The PDK used here is IHP SG13G2 with a modified .lib file: the timing, capacitance and power values were changed, while the .lef, .gds and wire RC files are unchanged. All results below are for the modified .lib, and differ from what the original PDK gives.

--- config.mk ---
export PLATFORM = ihp-sg13g2
export DESIGN_NAME = button_toggle_debouncer
export DESIGN_NICKNAME = d
export VERILOG_FILES = /design/src/rtl/button_toggle_debouncer_pkg.sv /design/src/rtl/button_toggle_debouncer_sync_2ff.sv /design/src/rtl/button_toggle_debouncer.sv
export SDC_FILE = /design/constraint.sdc
export NUM_CORES = 1
export LEC_CHECK = 0
export BUFFER_PORTS_ARGS = -buffer_cell sg13g2_buf_1
export CELL_PAD_IN_SITES_DETAIL_PLACEMENT = 0
export CELL_PAD_IN_SITES_GLOBAL_PLACEMENT = 1
export CORE_MARGIN = 24
export CORE_UTILIZATION = 40
export CTS_CLUSTER_DIAMETER = 30
export DETAILED_ROUTE_END_ITERATION = 8
export LIB_FILES = /design/modified/sg13g2_stdcell_typ_1p20V_25C.lib
export PLACE_DENSITY = 0.65
export SETUP_SLACK_MARGIN = 0.5
export SKIP_LAST_GASP = 1
export SYNTH_ARGS = -nofsm -noshare
export SYNTH_HDL_FRONTEND = slang
export SYNTH_SLANG_ARGS = --single-unit
--- constraint.sdc ---
create_clock -name clk_in -period 2.1 [get_ports clk_in]
set_input_delay 0.105 -clock clk_in [delete_from_list [all_inputs] [get_ports clk_in]]
set_output_delay 0.105 -clock clk_in [all_outputs]
set_load 0.01 [all_outputs]
--- src/rtl/button_toggle_debouncer_pkg.sv ---
// Shared definitions for the button debouncer and the flasher FSMs: state
// encodings and the ms-to-cycles conversion used to size the counters.
package button_toggle_debouncer_pkg;

  typedef enum logic [1:0] {
    StIdle        = 2'd0,
    StPressWait   = 2'd1,
    StHeld        = 2'd2,
    StReleaseWait = 2'd3
  } btn_state_e;

  // Divide first so large clock frequencies do not overflow 32 bits.
  function automatic int unsigned ms_to_cycles(input int unsigned clk_freq_hz,
                                               input int unsigned ms);
    return clk_freq_hz / 1000 * ms;
  endfunction

endpackage

--- src/rtl/button_toggle_debouncer_sync_2ff.sv ---
// Two-flop synchronizer for a single asynchronous bit, reset to 0.
module sync_2ff (
  input  logic clk_i,
  input  logic rst_ni,
  input  logic d_i,
  output logic q_o
);

  logic meta_q;
  logic sync_q;

  always_ff @(posedge clk_i or negedge rst_ni) begin
    if (!rst_ni) begin
      meta_q <= 1'b0;
      sync_q <= 1'b0;
    end else begin
      meta_q <= d_i;
      sync_q <= meta_q;
    end
  end

  assign q_o = sync_q;

endmodule

--- src/rtl/button_toggle_debouncer.sv ---
// Push-button debouncer emitting 1-cycle press/release pulses and a level.
// Define BTN_LONG_PRESS_EN to add the long-press pulse; otherwise it is tied 0.
module button_toggle_debouncer
  import button_toggle_debouncer_pkg::*;
#(
  parameter int unsigned CLK_FREQ_HZ   = 50000000,
  parameter int unsigned DEBOUNCE_MS   = 20,
  parameter int unsigned LONG_PRESS_MS = 1000
) (
  input  logic clk_in,
  input  logic rst_n_in,
  input  logic btn_in,
  output logic btn_level_out,
  output logic press_pulse_out,
  output logic release_pulse_out,
  output logic long_press_out
);

  localparam int unsigned DebounceCycles = ms_to_cycles(CLK_FREQ_HZ, DEBOUNCE_MS);
  localparam int unsigned LongCycles     = ms_to_cycles(CLK_FREQ_HZ, LONG_PRESS_MS);
  localparam int unsigned CntW           = $clog2(DebounceCycles + 1);
  localparam logic [CntW-1:0] CntLast    = CntW'(DebounceCycles - 1);

  if (DebounceCycles < 2) begin : g_bad_debounce
    $error("DEBOUNCE_CYCLES must be at least 2");
  end
  if (LongCycles <= DebounceCycles) begin : g_bad_long
    $error("LONG_CYCLES must exceed DEBOUNCE_CYCLES");
  end

  logic btn_s;

  sync_2ff u_sync (
    .clk_i  (clk_in),
    .rst_ni (rst_n_in),
    .d_i    (btn_in),
    .q_o    (btn_s)
  );

  btn_state_e      state_q, state_d;
  logic [CntW-1:0] cnt_q, cnt_d;
  logic            level_q, level_d;
  logic            press_q, press_d;
  logic            release_q, release_d;

  always_comb begin
    state_d   = state_q;
    cnt_d     = cnt_q;
    level_d   = level_q;
    press_d   = 1'b0;
    release_d = 1'b0;
    unique case (state_q)
      StIdle: begin
        if (btn_s) begin
          state_d = StPressWait;
          cnt_d   = CntW'(1);
        end else begin
          cnt_d = '0;
        end
      end
      StPressWait: begin
        if (!btn_s) begin
          state_d = StIdle;
          cnt_d   = '0;
        end else if (cnt_q == CntLast) begin
          state_d = StHeld;
          press_d = 1'b1;
          level_d = 1'b1;
          cnt_d   = '0;
        end else begin
          cnt_d = cnt_q + CntW'(1);
        end
      end
      StHeld: begin
        if (!btn_s) begin
          state_d = StReleaseWait;
          cnt_d   = CntW'(1);
        end else begin
          cnt_d = '0;
        end
      end
      StReleaseWait: begin
        if (btn_s) begin
          state_d = StHeld;
          cnt_d   = '0;
        end else if (cnt_q == CntLast) begin
          state_d   = StIdle;
          release_d = 1'b1;
          level_d   = 1'b0;
          cnt_d     = '0;
        end else begin
          cnt_d = cnt_q + CntW'(1);
        end
      end
      default: begin
        state_d = StIdle;
        cnt_d   = '0;
      end
    endcase
  end

  always_ff @(posedge clk_in or negedge rst_n_in) begin
    if (!rst_n_in) begin
      state_q   <= StIdle;
      cnt_q     <= '0;
      level_q   <= 1'b0;
      press_q   <= 1'b0;
      release_q <= 1'b0;
    end else begin
      state_q   <= state_d;
      cnt_q     <= cnt_d;
      level_q   <= level_d;
      press_q   <= press_d;
      release_q <= release_d;
    end
  end

  assign btn_level_out     = level_q;
  assign press_pulse_out   = press_q;
  assign release_pulse_out = release_q;

`ifdef BTN_LONG_PRESS_EN
  localparam int unsigned HoldW          = $clog2(LongCycles + 1);
  localparam logic [HoldW-1:0] HoldMax   = HoldW'(LongCycles);
  localparam logic [HoldW-1:0] HoldFire  = HoldW'(LongCycles - 1);

  logic [HoldW-1:0] hold_q, hold_d;
  logic             long_q, long_d;

  // Counter is 0 on entry to HELD and saturates, so the fire value is seen once per press.
  always_comb begin
    hold_d = '0;
    long_d = 1'b0;
    if (state_q == StHeld || state_q == StReleaseWait) begin
      hold_d = (hold_q == HoldMax) ? hold_q : hold_q + HoldW'(1);
      long_d = (hold_q == HoldFire);
    end
  end

  always_ff @(posedge clk_in or negedge rst_n_in) begin
    if (!rst_n_in) begin
      hold_q <= '0;
      long_q <= 1'b0;
    end else begin
      hold_q <= hold_d;
      long_q <= long_d;
    end
  end

  assign long_press_out = long_q;
`else
  assign long_press_out = 1'b0;
`endif

endmodule

--- ihp-sg13g2_excerpts/config.mk ---
# Excerpt of ihp-sg13g2/config.mk
# A value set with ?= is a default, which the design's own settings replace.
export DONT_USE_CELLS += \
sg13g2_lgcp_1 \
sg13g2_sighold \
sg13g2_slgcp_1 \
sg13g2_dfrbp_2
export MIN_ROUTING_LAYER    ?= Metal2
export MAX_ROUTING_LAYER    ?= Metal5
--- ihp-sg13g2_excerpts/tech.lef ---
# Excerpt of ihp-sg13g2/lef/sg13g2_tech.lef
LAYER Metal2
  TYPE ROUTING ;
  DIRECTION VERTICAL ;
  PITCH 0.48 ;
  WIDTH 0.20 ;
END Metal2
LAYER Metal3
  TYPE ROUTING ;
  DIRECTION HORIZONTAL ;
  PITCH 0.42 ;
  WIDTH 0.20 ;
END Metal3
LAYER Metal4
  TYPE ROUTING ;
  DIRECTION VERTICAL ;
  PITCH 0.48 ;
  WIDTH 0.20 ;
END Metal4
LAYER Metal5
  TYPE ROUTING ;
  DIRECTION HORIZONTAL ;
  PITCH 0.42 ;
  WIDTH 0.20 ;
END Metal5
# Excerpt of ihp-sg13g2/lef/sg13g2_stdcell.lef
SITE CoreSite
  CLASS CORE ;
  SIZE 0.48 BY 3.78 ;
END CoreSite
--- ihp-sg13g2_excerpts/setRC.tcl ---
# Excerpt of ihp-sg13g2/setRC.tcl
# Resistance in kohm and capacitance in pF, per um of wire. Final timing uses extracted values instead.
set_layer_rc -layer Metal2 -resistance 2.53519E-03 -capacitance 1.69121E-04
set_layer_rc -layer Metal3 -resistance 1.54329E-03 -capacitance 1.82832E-04
set_layer_rc -layer Metal4 -resistance 6.31424E-04 -capacitance 1.66454E-04
set_layer_rc -layer Metal5 -resistance 6.84051E-04 -capacitance 8.57431E-05
set_wire_rc -signal -resistance 2.07259E-03 -capacitance 1.73072E-04
set_wire_rc -clock -resistance 2.48603E-03 -capacitance 1.44812E-04
--- ihp-sg13g2_excerpts/modified/cells.lib ---
/* modified .lib: these are not the original PDK's values */
/* An excerpt, not the whole library; the values are the modified ones that the flow read. It holds,
   for a selection of cell families, the type with the most total area after synthesis of run 1.
   Some cells of the worst setup path after layout of run 1 are included. Some of that path's arcs
   have their delay table, with only the index points near the path's slews and loads. Where several
   tables fit an arc's edges, the slowest sets its delay; tables that set no delay on this path are
   left out. Further tables are examples, with their first few index points only. Other cells,
   attributes and tables are omitted. */
/* /design/modified/sg13g2_stdcell_typ_1p20V_25C.lib (modified) */
library (sg13g2_stdcell_typ_1p20V_25C) {
  delay_model : table_lookup;
  capacitive_load_unit (1,pf);
  leakage_power_unit : "1pW";
  time_unit : "1ns";
  voltage_unit : "1V";
  nom_voltage : 1.2;
  power_lut_template (POWER_7x7ds1) {
    variable_1 : input_transition_time;
    variable_2 : total_output_net_capacitance;
  }
  lu_table_template (TIMING_DELAY_7x7ds1) {
    variable_1 : input_net_transition;
    variable_2 : total_output_net_capacitance;
  }
  power_lut_template (passive_POWER_7x1ds1) {
    variable_1 : input_transition_time;
  }
  cell (sg13g2_a21oi_1) {
    area : 9.072;
    cell_leakage_power : 54.949;
    pin (Y) {
      direction : "output";
      function : "!((A1*A2)+B1)";
      timing () {
        related_pin : "A1";
        timing_sense : negative_unate;
        timing_type : combinational;
        cell_rise (TIMING_DELAY_7x7ds1) {
          index_1 ("0.0186, 0.0966");
          index_2 ("0.001, 0.0234");
          values ( \
            "0.0398737, 0.151898", \
            "0.0617506, 0.179488" \
          );
        }
      }
    }
    pin (A1) {
      direction : "input";
      capacitance : 0.00352629;
    }
    pin (A2) {
      direction : "input";
      capacitance : 0.0035679;
    }
    pin (B1) {
      direction : "input";
      capacitance : 0.0033676;
    }
  }
  cell (sg13g2_and4_1) {
    area : 14.5152;
    cell_leakage_power : 95.7027;
    pin (X) {
      direction : "output";
      function : "(A*B*C*D)";
      timing () {
        related_pin : "C";
        timing_sense : positive_unate;
        timing_type : combinational;
        cell_rise (TIMING_DELAY_7x7ds1) {
          index_1 ("0.0186, 0.0966, 0.174");
          index_2 ("0.001, 0.0234, 0.039");
          values ( \
            "0.142461, 0.229837, 0.277213", \
            "0.172184, 0.259863, 0.307574", \
            "0.194839, 0.283724, 0.331564" \
          );
        }
      }
    }
    pin (A) {
      direction : "input";
      capacitance : 0.0020617;
    }
    pin (B) {
      direction : "input";
      capacitance : 0.00217134;
    }
    pin (C) {
      direction : "input";
      capacitance : 0.00216734;
    }
    pin (D) {
      direction : "input";
      capacitance : 0.00217426;
    }
  }
  cell (sg13g2_buf_1) {
    area : 7.2576;
    cell_leakage_power : 61.7775;
    pin (X) {
      direction : "output";
      function : "A";
      timing () {
        related_pin : "A";
        timing_sense : positive_unate;
        timing_type : combinational;
        cell_rise (TIMING_DELAY_7x7ds1) {
          index_1 ("0.0186, 0.0966");
          index_2 ("0.001, 0.0234, 0.039");
          values ( \
            "0.0362817, 0.08418, 0.11599", \
            "0.0605712, 0.108936, 0.140799" \
          );
        }
      }
    }
    pin (A) {
      direction : "input";
      capacitance : 0.00178808;
    }
  }
  cell (sg13g2_dfrbpq_1) {
    area : 48.9888;
    cell_leakage_power : 245.048;
    pin (Q) {
      direction : "output";
      function : "IQ";
      timing () {
        related_pin : "CLK";
        timing_sense : non_unate;
        timing_type : rising_edge;
        cell_rise (TIMING_DELAY_7x7ds1) {
          index_1 ("0.0186, 0.0966, 0.174");
          index_2 ("0.001, 0.0234");
          values ( \
            "0.117234, 0.166167", \
            "0.145412, 0.194776", \
            "0.164664, 0.213938" \
          );
        }
      }
    }
    pin (CLK) {
      direction : "input";
      capacitance : 0.00235423;
      internal_power () {
        rise_power (passive_POWER_7x1ds1) {
          index_1 ("0.0186, 0.0966");
          values ( \
            "0.0148027, 0.0142851" \
          );
        }
      }
    }
    pin (D) {
      direction : "input";
      capacitance : 0.00120668;
    }
    pin (RESET_B) {
      direction : "input";
      capacitance : 0.00432366;
    }
    ff (IQ,IQN) {
      clear : "RESET_B'";
      clocked_on : "CLK";
      next_state : "D";
    }
  }
  cell (sg13g2_inv_1) {
    area : 5.4432;
    cell_leakage_power : 38.432;
    pin (Y) {
      direction : "output";
      function : "!(A)";
      timing () {
        related_pin : "A";
        timing_sense : negative_unate;
        timing_type : combinational;
        cell_rise (TIMING_DELAY_7x7ds1) {
          index_1 ("0.0186, 0.0966, 0.174");
          index_2 ("0.001, 0.0234, 0.039");
          values ( \
            "0.0150122, 0.0619747, 0.09354", \
            "0.0290784, 0.0929867, 0.12581", \
            "0.0361053, 0.117552, 0.154203" \
          );
        }
      }
    }
    pin (A) {
      direction : "input";
      capacitance : 0.00301082;
    }
  }
  cell (sg13g2_mux2_1) {
    area : 18.144;
    cell_leakage_power : 199.535;
    pin (X) {
      direction : "output";
      function : "(!S*A0)+(S*A1)";
      timing () {
        related_pin : "S";
        timing_sense : positive_unate;
        timing_type : combinational;
        when : "(!A0 * A1)";
        cell_rise (TIMING_DELAY_7x7ds1) {
          index_1 ("0.3294, 0.6408");
          index_2 ("0.001, 0.0234");
          values ( \
            "0.183306, 0.261844", \
            "0.235388, 0.320109" \
          );
        }
      }
    }
    pin (A0) {
      direction : "input";
      capacitance : 0.00289177;
    }
    pin (A1) {
      direction : "input";
      capacitance : 0.00299999;
    }
    pin (S) {
      direction : "input";
      capacitance : 0.00525232;
    }
  }
  cell (sg13g2_nand4_1) {
    area : 10.8864;
    cell_leakage_power : 80.5832;
    pin (Y) {
      direction : "output";
      function : "!(A*B*C*D)";
      timing () {
        related_pin : "C";
        timing_sense : negative_unate;
        timing_type : combinational;
        cell_fall (TIMING_DELAY_7x7ds1) {
          index_1 ("0.0186, 0.0966");
          index_2 ("0.001, 0.0234, 0.039, 0.0648");
          values ( \
            "0.0562247, 0.182551, 0.269531, 0.413148", \
            "0.0744364, 0.203842, 0.291118, 0.435146" \
          );
        }
      }
    }
    pin (A) {
      direction : "input";
      capacitance : 0.00232553;
    }
    pin (B) {
      direction : "input";
      capacitance : 0.00243838;
    }
    pin (C) {
      direction : "input";
      capacitance : 0.00245355;
    }
    pin (D) {
      direction : "input";
      capacitance : 0.00242947;
    }
  }
  cell (sg13g2_nor2_1) {
    area : 7.2576;
    cell_leakage_power : 44.7787;
    pin (Y) {
      direction : "output";
      function : "!(A+B)";
      internal_power () {
        related_pin : "B";
        rise_power (POWER_7x7ds1) {
          index_1 ("0.0186, 0.0966, 0.174");
          index_2 ("0.001, 0.0234, 0.039");
          values ( \
            "0.0031776, 0.00377194, 0.00377551", \
            "0.00305894, 0.00341162, 0.00346215", \
            "0.00327814, 0.00338016, 0.00340724" \
          );
        }
      }
    }
    pin (A) {
      direction : "input";
      capacitance : 0.00273661;
    }
    pin (B) {
      direction : "input";
      capacitance : 0.00262715;
    }
  }
  cell (sg13g2_nor4_2) {
    area : 21.7728;
    pin (Y) {
      direction : "output";
      function : "!(A+B+C+D)";
      timing () {
        related_pin : "C";
        timing_sense : negative_unate;
        timing_type : combinational;
        cell_rise (TIMING_DELAY_7x7ds1) {
          index_1 ("0.0966, 0.174, 0.3294, 0.6408");
          index_2 ("0.001, 0.0468");
          values ( \
            "0.13244, 0.451523", \
            "0.150742, 0.479455", \
            "0.176993, 0.536051", \
            "0.21176, 0.638496" \
          );
        }
      }
    }
    pin (A) {
      direction : "input";
      capacitance : 0.00518299;
    }
    pin (B) {
      direction : "input";
      capacitance : 0.00514544;
    }
    pin (C) {
      direction : "input";
      capacitance : 0.00510485;
    }
    pin (D) {
      direction : "input";
      capacitance : 0.00498057;
    }
  }
  cell (sg13g2_o21ai_1) {
    area : 9.072;
    cell_leakage_power : 91.1808;
    pin (Y) {
      direction : "output";
      function : "!((A1+A2)*B1)";
      timing () {
        related_pin : "A1";
        timing_sense : negative_unate;
        timing_type : combinational;
        cell_rise (TIMING_DELAY_7x7ds1) {
          index_1 ("0.0186, 0.0966, 0.174");
          index_2 ("0.001, 0.0234");
          values ( \
            "0.0521364, 0.174429", \
            "0.0743717, 0.199705", \
            "0.0888295, 0.221337" \
          );
        }
      }
    }
    pin (A1) {
      direction : "input";
      capacitance : 0.00306811;
    }
    pin (A2) {
      direction : "input";
      capacitance : 0.00303995;
    }
    pin (B1) {
      direction : "input";
      capacitance : 0.00292076;
    }
  }
  cell (sg13g2_or3_1) {
    area : 12.7008;
    cell_leakage_power : 56.0846;
    pin (X) {
      direction : "output";
      function : "(A+B+C)";
      timing () {
        related_pin : "A";
        timing_sense : positive_unate;
        timing_type : combinational;
        cell_rise (TIMING_DELAY_7x7ds1) {
          index_1 ("0.0186, 0.0966, 0.174");
          index_2 ("0.001, 0.0234, 0.039");
          values ( \
            "0.0658475, 0.134841, 0.179425", \
            "0.107551, 0.176947, 0.22149", \
            "0.135904, 0.206413, 0.250918" \
          );
        }
      }
    }
    pin (A) {
      direction : "input";
      capacitance : 0.00197161;
    }
    pin (B) {
      direction : "input";
      capacitance : 0.001921;
    }
    pin (C) {
      direction : "input";
      capacitance : 0.00182634;
    }
  }
  cell (sg13g2_tielo) {
    area : 7.2576;
    cell_leakage_power : 26.6101;
    pin (L_LO) {
      direction : "output";
      function : "0";
    }
  }
  cell (sg13g2_xnor2_1) {
    area : 14.5152;
    cell_leakage_power : 159.709;
    pin (Y) {
      direction : "output";
      function : "!(A^B)";
      timing () {
        related_pin : "A";
        timing_sense : non_unate;
        timing_type : combinational;
        cell_rise (TIMING_DELAY_7x7ds1) {
          index_1 ("0.0186, 0.0966");
          index_2 ("0.001, 0.0234, 0.039");
          values ( \
            "0.0500444, 0.171502, 0.254239", \
            "0.0753828, 0.201096, 0.284169" \
          );
        }
      }
      internal_power () {
        related_pin : "B";
        rise_power (POWER_7x7ds1) {
          index_1 ("0.0186, 0.0966, 0.174");
          index_2 ("0.001, 0.0234, 0.039");
          values ( \
            "0.00644327, 0.0064165, 0.00627032", \
            "0.00617015, 0.00629785, 0.00626682", \
            "0.00617467, 0.00630914, 0.0062646" \
          );
        }
      }
    }
    pin (A) {
      direction : "input";
      capacitance : 0.00522826;
    }
    pin (B) {
      direction : "input";
      capacitance : 0.00473213;
    }
  }
}
Results with the modified .lib:
The excerpt's cells in the synthesized netlist of run 1 --
Instances and area:
- dfrbpq_1 | number 27, area 1322.7 sq um
- xnor2_1 | number 12, area 174.2 sq um
- nor2_1 | number 16, area 116.1 sq um
- nand4_1 | number 6, area 65.3 sq um
- mux2_1 | number 3, area 54.4 sq um
- or3_1 | number 4, area 50.8 sq um
- a21oi_1 | number 5, area 45.4 sq um
- o21ai_1 | number 5, area 45.4 sq um
- inv_1 | number 7, area 38.1 sq um
- buf_1 | number 5, area 36.3 sq um
- and4_1 | number 2, area 29.0 sq um
- nor4_2 | number 1, area 21.8 sq um
- tielo | number 1, area 7.3 sq um
- other types (13) | number 41, area 411.9 sq um
- total | number 135, area 2418.6 sq um

Slew, load and delay along the final worst setup path of run 1 --
With extracted wires. A load is pins plus wire; the timer also models wire resistance, so a delay can differ from the table's value at that load.
Launch: path type register to register, launch clock arrival 0.1289 ns
Arc by arc:
- dfrbpq_1 | timing arc CLK to Q, edge in and out rise to rise, wire delay to the input 0.0000 ns, input slew 0.0312 ns, load capacitance 0.0225 pF, arc delay 0.1687 ns
- nand4_1 | timing arc C to Y, edge in and out rise to fall, wire delay to the input 0.0001 ns, input slew 0.0736 ns, load capacitance 0.0242 pF, arc delay 0.2021 ns
- nor4_2 | timing arc C to Y, edge in and out fall to rise, wire delay to the input 0.0003 ns, input slew 0.2045 ns, load capacitance 0.0272 pF, arc delay 0.3476 ns
- mux2_1 | timing arc S to X, edge in and out rise to rise, wire delay to the input 0.0003 ns, input slew 0.3303 ns, load capacitance 0.0032 pF, arc delay 0.1911 ns
- and4_1 | timing arc C to X, edge in and out rise to rise, wire delay to the input 0.0000 ns, input slew 0.0372 ns, load capacitance 0.0019 pF, arc delay 0.1530 ns
At the end point: arrival time 1.1922 ns, data required time 2.1412 ns, slack 0.9490 ns

Results with the modified .lib:
==> results of run 1 <==
-- synth_stat cells --
cell type   n  share of area (%)
a21o_1      2                1.1
a21oi_1     5                1.9
and2_1      2               0.75
and3_1      2                1.1
and4_1      2                1.2
buf_1       5                1.5
dfrbpq_1   27                 55
inv_1       7                1.6
mux2_1      3                2.3
nand2_1     7                2.1
nand2b_1    2               0.75
nand3_1     7                2.6
nand3b_1    1               0.53
nand4_1     6                2.7
nor2_1     16                4.8
nor2b_1     3                1.1
nor3_1      3                1.1
nor4_1      4                1.8
nor4_2      1               0.90
o21ai_1     5                1.9
or2_1       3                1.1
or3_1       4                2.1
or4_1       3                1.8
tielo       1               0.30
xnor2_1    12                7.2
xor2_1      2                1.2
-- path summary, 6_finish.rpt --
check                           cells past startpoint                     from  slack (ns)                      end
worst max-delay path                                4       cnt_q[0]$_DFF_PN0_        0.95      cnt_q[17]$_DFF_PN0_
worst min-delay path                                1                   btn_in        0.04  u_sync.meta_q$_DFF_PN0_
worst max register to register                      4       cnt_q[0]$_DFF_PN0_        0.95      cnt_q[17]$_DFF_PN0_
worst min register to register                      0  u_sync.meta_q$_DFF_PN0_        0.14     u_sync.q_o$_DFF_PN0_
max in group asynchronous                           3                 rst_n_in        1.60       cnt_q[3]$_DFF_PN0_
min in group asynchronous                           1                 rst_n_in        0.17  u_sync.meta_q$_DFF_PN0_
-- final cells by class --
cell class	count	area share, %
Tie cell	1	0.287
Inverter	7	1.51
Multi-Input combinational cell	95	40.1
Timing Repair Buffer	9	2.58
Sequential cell	27	52.3
Clock buffer	6	3.23
-- power by group through the flow --
stage | combinational, mW | sequential, mW | clock (mW)
floorplan | 0.00735 | 0.948 | 0
global placement | 0.0166 | 0.948 | 0
detailed placement | 0.0173 | 0.948 | 0
CTS | 0.0174 | 0.939 | 0.187
global route | 0.0195 | 0.938 | 0.206
finish | 0.0167 | 0.939 | 0.180
-- flip-flops by register name (all words and copies together), names as in the netlist --
signal	count
btn_level_out	1
u_sync.q_o	1
press_pulse_out	1
cnt_q	20
release_pulse_out	1
state_q	2
u_sync.meta_q	1
-- worst register-to-register path, delay by kind of cell, from the launching register on --
family        cells  stage delay (ns)
flops             1             0.17
mux               1             0.19
simple gates      3             0.70
-- routing by layer --
layer,up-vias,track usage [%],share of wire (%)
Metal1,503,-,-
Metal5,-,0,0
Metal3,17,5.66,44
Metal2,415,8.15,54
Metal4,0,0,2.0
-- kinds of logic (layout without fill, tap and decap cells) --
logic type      after synthesis  after routing  share of synthesized area [%]
compound gates               12             12                           4.80
simple gates                 66             66                           26.5
xor+xnor                     14             14                           8.40
buf+inv                      12             22                           3.08
mux                           3              3                           2.25
flops                        27             27                           54.7
other cells                   1              1                          0.300
==> metrics.txt, run 1 <==
status completed; Num CTS Buffers 5; DR iter-0 viols 104; fin cells 145; Worst path slowest cell nor4_2; Ys Warns 1; Worst-Skew Late Latency 0.13 ns; H-Tree Depth 2; worst setup margin 0.949 ns; Initial Utilization 43.3%; dpl hpwl 2600 µm; Metal2 Wirelength 1890 µm; Clock Pin Slew Worst Setup and Hold Paths 0.03 ns; Die Width 126 µm; actual slew at the worst max-slew pin 0.330 ns; Post-CTS Hold Fix Bufs 0; unrepaired setup endpoints after global routing no; power density over the cells 449 mW/mm²; initial antenna violation count 0; area of the mapped netlist 0.00242 mm²; Multi-input gate area 0.00101 mm²; Max-cap violations 0; largest net degree at the start of global routing 9; Synth-to-Final Area Change 4.58%; Placed Cells incl. Taps 139; I/O pin cnt 7; cell row count 19; Hold Path Class primary input to flip-flop; Place WS 0.940 ns; Port-buffer cells 5; Hold WS 0.0366 ns; GPL Wtd Cong 0.474; critical-path cell list nand4_1 -> nor4_2 -> mux2_1 -> and4_1; Tapcell Cnt 0; arrival time worst endpoint 1.19 ns; #FFs+latches synth 27; Die Y-Extent 126 µm; Final nets 149; Seq pwr share 82.7%; CP top delay family simple AND/OR/NAND/NOR gates; endpoints failing setup 0; CTS Sinks 27; total track usage 3.38%; Crit path largest cell delay 0.35 ns; Clk pwr share 15.8%; WP buf/inv 0; first-pass GRT wire length 6060 µm; max-fanout violation count 0; crit share post-route 54.8%; Netlist cell types 26; Worst slew margin 86.8%; vias in the first global route 999; routed wl Metal4 70 µm; commonest non-fill, non-tap cells in the layout 27 x dfrbpq_1, 16 x nor2_1, 12 x xnor2_1; fillers 350; required time of the critical path 2.14 ns; largest fanout on the critical path 6; fraction of layout cells with a size suffix above 1 4.83%; final core occ 45.3%; post-route ant nets 0; final wirelength 3530 µm; TritonCTS clock tree done; Synth Area per Inst 17.9 µm²; Final Max Tran Viols 0; register area 0.00132 mm²; Via Count 935; total negative slack 0 ns; drt first pass iters 4; drt drc 0; Syn Nets 138; max frequency 869 MHz; Post-CTS Setup Bufs 0; P_int 1.03 mW; CTS Root Cell buf_4; Area after DPL 0.00245 mm²; final hold violations 0; critical path launch point type flip-flop; clk_skew 0.00292 ns; Static Leak 93.0 nW; Setup crit end kind flip-flop; total power 1.14 mW; Metal3 wire length 1570 µm; sequential-to-total area share from yosys stat 54.7%; leading cell type in the layout, fill and taps excluded dfrbpq_1; antenna fix cells 0; CTS resizes 0; crit path kind flip-flop to flip-flop; core area 0.00558 mm²; Net Sw Frac 9.72%; clock buffer depth 2; Switching Power 0.110 mW; Mapped Cells 135; Wirelength per Cell 24.4 µm; Gate power share 1.5%; min Tclk post-route 1.15 ns; Overflow after GRT 0; Peak VDD IR 0.00285 V; DR vias/cell 6.45; die footprint 0.0158 mm²; Design Area, Final 0.00253 mm²
Note: power is estimated with default switching activity, not from simulation.
==> run 2: changes to the inputs <==
==> constraint.sdc (replaced) <==
create_clock -name clk_in -period 1.2 [get_ports clk_in]
set_input_delay 0.06 -clock clk_in [delete_from_list [all_inputs] [get_ports clk_in]]
set_output_delay 0.06 -clock clk_in [all_outputs]
set_load 0.01 [all_outputs]
Results with the modified .lib:
==> run 2 against run 1 <==
Count of clock-buffer cells in the layout is 2 higher. Final cell count is 21% higher. Via count is 14% higher. Power is 78% higher. Clock power is 88% higher. Critical endpoint is now state_q[1]$_DFFE_PN0P_.
==> metrics.txt, run 2 (synthesis gave the netlist of run 1 again) <==
Clock Pin Slew Worst Setup and Hold Paths 0.04 ns (about the same); Final nets 178 (+19%); TritonCTS clock tree done; arrival time worst endpoint 0.93 ns (-0.26 ns); CP top delay family simple AND/OR/NAND/NOR gates; largest fanout on the critical path 5 (-1); fraction of layout cells with a size suffix above 1 21.6% (+17 points); Worst path slowest cell or4_1; Initial Utilization 43.3% (unchanged); core area 0.00558 mm² (unchanged); power density over the cells 707 mW/mm² (+57%); clock buffer depth 2 (unchanged); Die Width 126 µm (unchanged); routed wl Metal4 64 µm (-8.6%); vias in the first global route 1043 (+4.4%); DR vias/cell 6.06 (-6.1%); Metal3 wire length 1680 µm (+6.8%); R2R Setup Slk 0.31 ns (-0.64 ns); WP buf/inv 0 (unchanged); CP Launch Point cnt_q[1]$_DFF_PN0_; Static Leak 86.1 nW (-7.4%); max-fanout violation count 0 (unchanged); post-route ant nets 0 (unchanged); Via Count 1066 (+14%); crit path kind flip-flop to flip-flop; DR iter-0 viols 71 (-32%); initial antenna violation count 0 (unchanged); GPL Wtd Cong 0.483 (+2.0%); Synth-to-Final Area Change 18.4%; commonest non-fill, non-tap cells in the layout 30 x buf_1, 14 x dfrbpq_1, 13 x nor2_1, 13 x dfrbpq_2, 12 x xnor2_1; Overflow after GRT 0 (unchanged); critical-path cell list nand3_1 -> or4_1 -> or2_1 -> mux2_1; Port-buffer cells 5 (unchanged); Reg with most FFs cnt_q; H-Tree Depth 2 (unchanged); clk_skew 0.00715 ns (+0.00423 ns); Max-cap violations 0 (unchanged); unrepaired setup endpoints after global routing yes; Largest regs cnt_q (20), state_q (2); Die Y-Extent 126 µm (unchanged); Crit path largest cell delay 0.24 ns (-0.11 ns); RR Startpoint cnt_q[1]$_DFF_PN0_; Worst-Skew Late Latency 0.13 ns (about the same); total negative slack 0 ns (unchanged); critical path launch point type flip-flop; dpl hpwl 2710 µm (+4.3%); CTS Root Cell buf_4; final hold violations 0 (unchanged); Largest register FFs 20 (unchanged); final wirelength 3970 µm (+12%); Hold Path Class primary input to asynchronous set/reset pin; Final Max Tran Viols 0 (unchanged); Setup crit end kind flip-flop; crit share post-route 73.9% (+19 points); drt first pass iters 4 (unchanged); first-pass GRT wire length 6320 µm (+4.4%); CTS Sinks 27 (unchanged); largest net degree at the start of global routing 9 (unchanged); I/O pin cnt 7 (unchanged); die footprint 0.0158 mm² (unchanged); actual slew at the worst max-slew pin 0.212 ns (-0.118 ns); cell row count 19 (unchanged); required time of the critical path 1.24 ns (-0.90 ns); Peak VDD IR 0.00378 V (+32%); endpoints failing setup 0 (unchanged); total track usage 3.51% (+0.12 points); leading cell type in the layout, fill and taps excluded buf_1; Num CTS Buffers 5 (unchanged); Design Area, Final 0.00286 mm² (+13%); Worst slew margin 91.5% (+4.7 points); Tapcell Cnt 0 (unchanged); drt drc 0 (unchanged); Area after DPL 0.00250 mm² (+2.0%); min Tclk post-route 0.886 ns (-0.265 ns); max frequency 1130 MHz (+30%); status completed; Wirelength per Cell 22.5 µm (-7.6%); Metal2 Wirelength 2230 µm (+17%); antenna fix cells 0 (unchanged)
## run 2: power by group
part / internal (mW) / total [mW] / switching (mW)
logic: 0.0139 / 0.0361 / 0.0222
registers: 1.64 / 1.65 / 0.00567
clock network: 0.164 / 0.339 / 0.175
## run 2: cell type report
cell class | instances | area [µm²]
Sequential cell | 27 | 1350
Timing Repair Buffer | 38 | 301
Multi-Input combinational cell | 95 | 1070
Inverter | 7 | 38.1
Tie cell | 1 | 7.26
Clock buffer | 8 | 96.2
Fill cell | 319 | 2720
## run 2: repair_timing
item | 4_1_cts | 5_1_grt
gates resized for setup | 9 | 7
setup endpoints to repair | 20 | 24
hold buffers | 1 | 0
pin swaps | 13 | 8
hold endpoints to repair | 1 | 0
setup buffers | 14 | 11
## run 2: final timing paths
path,to,cells after the start
worst max-delay path,state_q[1]$_DFFE_PN0P_,4
worst min-delay path,cnt_q[13]$_DFF_PN0_,1
worst max register to register,state_q[1]$_DFFE_PN0P_,4
worst min register to register,u_sync.q_o$_DFF_PN0_,0
max in group asynchronous,btn_level_out$_DFFE_PN0P_,3
min in group clk_in,u_sync.q_o$_DFF_PN0_,0
## run 2: through the flow
step | power [mW] | instances | worst slack (ns) | util, % | hold slack, ns
4_1_cts | 2.03 | 165 | 0.329 | 49.4 | 0.121
2_1_floorplan | 1.68 | 135 | 0.283 | - | 0.0842
5_1_grt | 2.08 | 176 | 0.267 | 51.3 | 0.133
3_5_place_dp | 1.69 | 142 | 0.244 | 44.7 | 0.121
3_3_place_gp | 1.69 | 142 | 0.253 | 44.7 | 0.122
6_report | 2.02 | 176 | 0.314 | 51.3 | 0.123
## run 2: layer usage
layer,GRT usage (%),share of wire [%]
Metal4,0,1.6
Metal2,9.01,56
Metal3,5.43,42
Metal5,0,0
## run 2: worst register-to-register path, stage by stage, from the launching register on
cell and delay [ns]:
dfrbpq_2 0.15, nand3_1 0.11, or4_1 0.24, or2_1 0.14
mux2_1 0.14
==> run 3: changes to the inputs <==
==> constraint.sdc (replaced) <==
create_clock -name clk_in -period 0.9 [get_ports clk_in]
set_input_delay 0.045 -clock clk_in [delete_from_list [all_inputs] [get_ports clk_in]]
set_output_delay 0.045 -clock clk_in [all_outputs]
set_load 0.01 [all_outputs]
Results with the modified .lib:
==> run 3 against run 2 <==
Routed wire length rose by 21%. Combinational power rose by 100%. Global-route usage increased by 0.63 points. Largest cell class unchanged. Highest routed layer unchanged.
==> metrics.txt, run 3 (synthesis gave the netlist of run 1 again) <==
core area 0.00558 mm² (unchanged); final wirelength 4810 µm (+21%); actual slew at the worst max-slew pin 0.209 ns (-0.00349 ns); Port-buffer cells 5 (unchanged); min Tclk post-route 0.888 ns (+0.00181 ns); Overflow after GRT 0 (unchanged); DR vias/cell 5.84 (-3.5%); Synth-to-Final Area Change 39.2%; status completed; critical path launch point type flip-flop; TritonCTS clock tree done; CTS Root Cell buf_4; clock buffer depth 2 (unchanged); Num CTS Buffers 5 (unchanged); crit path kind flip-flop to flip-flop; RR Startpoint cnt_q[1]$_DFF_PN0_; unrepaired setup endpoints after global routing yes; drt first pass iters 4 (unchanged); required time of the critical path 0.94 ns (-0.30 ns); dpl hpwl 2850 µm (+5.2%); arrival time worst endpoint 0.93 ns (about the same); Crit path largest cell delay 0.24 ns (about the same); Worst-Skew Late Latency 0.14 ns (about the same); Metal2 Wirelength 2490 µm (+12%); vias in the first global route 1240 (+19%); DR iter-0 viols 41 (-42%); GPL Wtd Cong 0.461 (-4.7%); CTS Sinks 27 (unchanged); Metal3 wire length 2060 µm (+23%); Setup crit end kind flip-flop; Largest register FFs 20 (unchanged); Final nets 221 (+24%); max-fanout violation count 0 (unchanged); I/O pin cnt 7 (unchanged); power density over the cells 811 mW/mm² (+15%); top routing layer in use Metal4; total track usage 4.14% (+0.63 points); crit share post-route 98.7% (+25 points); Clock Pin Slew Worst Setup and Hold Paths 0.03 ns (about the same); Place WS 0.0154 ns (-0.229 ns); Wirelength per Cell 22.0 µm (-2.5%); Reg with most FFs cnt_q; final hold violations 0 (unchanged); CP top delay family simple AND/OR/NAND/NOR gates; Peak VDD IR 0.00790 V (+110%); die footprint 0.0158 mm² (unchanged); commonest non-fill, non-tap cells in the layout 54 x buf_1, 21 x buf_2, 16 x dfrbpq_2; Reg2Reg Capture Point release_pulse_out$_DFF_PN0_; cell row count 19 (unchanged); leading cell type in the layout, fill and taps excluded buf_1; max frequency 1130 MHz (-0.20%); post-route ant nets 0 (unchanged); Static Leak 77.0 nW (-11%); initial antenna violation count 0 (unchanged); largest fanout on the critical path 3 (-2); H-Tree Depth 2 (unchanged); critical-path cell list buf_2 -> nand3_1 -> or4_1 -> or2_1 -> buf_2 -> nor3_2; drt drc 0 (unchanged); Design Area, Final 0.00337 mm² (+18%); Max-cap violations 0 (unchanged); worst setup margin 0.0118 ns (-0.302 ns); Final Max Tran Viols 0 (unchanged); fraction of layout cells with a size suffix above 1 31.1% (+9.5 points); R2R Setup Slk 0.01 ns (-0.30 ns); Die Width 126 µm (unchanged); largest net degree at the start of global routing 9 (unchanged); Worst slew margin 91.7% (+0.14 points); antenna fix cells 0 (unchanged); WP buf/inv 2 (+2); Initial Utilization 43.3% (unchanged); final core occ 60.3% (+9.0 points); Largest regs cnt_q (20), state_q (2); Die Y-Extent 126 µm (unchanged); endpoints failing setup 0 (unchanged); routed wl Metal4 259 µm (+300%); first-pass GRT wire length 7420 µm (+17%); total power 2.73 mW (+35%); clk_skew 0.00195 ns (-0.00520 ns); Via Count 1280 (+20%); Worst path slowest cell or4_1; most frequent cell on the critical path buf_2; worst r2r path cells 6 (+2); Hold Path Class primary input to asynchronous set/reset pin; Tapcell Cnt 0 (unchanged); Area after DPL 0.00265 mm² (+6.3%)
[run 3: cell types whose count changed in the layout (fill, tap and decap cells not counted), sizes merged]
cell / delta
buf: +43
[run 3: worst register-to-register path, delay by kind of cell, from the launching register on]
family                 cells  stage delay [ns]
and+or+nand+nor            4             0.52
buffers and inverters      2             0.13
DFF                        1             0.15
[run 3: area by class of cell]
class,count,area [µm²]
Tie cell,1,7.26
Clock buffer,8,96.2
Timing Repair Buffer,81,764
Inverter,7,38.1
Multi-Input combinational cell,95,1110
Fill cell,295,2220
Sequential cell,27,1350
[run 3: worst max-delay path by stage]
stage                              from                           to  slack (ns)  cells past startpoint
finish               cnt_q[1]$_DFF_PN0_  release_pulse_out$_DFF_PN0_        0.01                      6
floorplan            cnt_q[1]$_DFF_PN0_          cnt_q[18]$_DFF_PN0_       -0.02                      5
detailed placement   cnt_q[4]$_DFF_PN0_       state_q[1]$_DFFE_PN0P_        0.02                      4
global placement     cnt_q[7]$_DFF_PN0_       state_q[1]$_DFFE_PN0P_       -0.02                      5
global route         cnt_q[1]$_DFF_PN0_  release_pulse_out$_DFF_PN0_       -0.05                      6
CTS                 cnt_q[13]$_DFF_PN0_          cnt_q[17]$_DFF_PN0_        0.04                      5
[run 3: report_power, final]
| group | internal, mW | total, mW | switching (mW) |
|---|---|---|---|
| Combinational | 0.0341 | 0.0735 | 0.0393 |
| Sequential | 2.19 | 2.20 | 0.00582 |
| Clock | 0.219 | 0.461 | 0.241 |
| Total | 2.44 | 2.73 | 0.286 |
[run 3: per-stage QoR]
step	hold WS, ns	instances	TNS, ns
finish	0.111	219	0
detailed placement	0.106	160	0
global placement	0.108	160	-0.0232
CTS	0.121	201	0
floorplan	0.0692	135	-0.0337
global route	0.125	219	-0.279
[run 3: timing repair]
action	CTS	global route
setup buffers	32	18
gates resized for setup	25	24
pin swaps	25	24
gates cloned	0	0
setup endpoints to repair	26	28
hold buffers	1	0
hold endpoints to repair	1	0
[run 3: layer usage]
metal   vias up  track usage (%)
Metal1      655                -
Metal3       52             6.61
Metal4        0            0.294
Metal2      573             10.1
Metal5        -                0
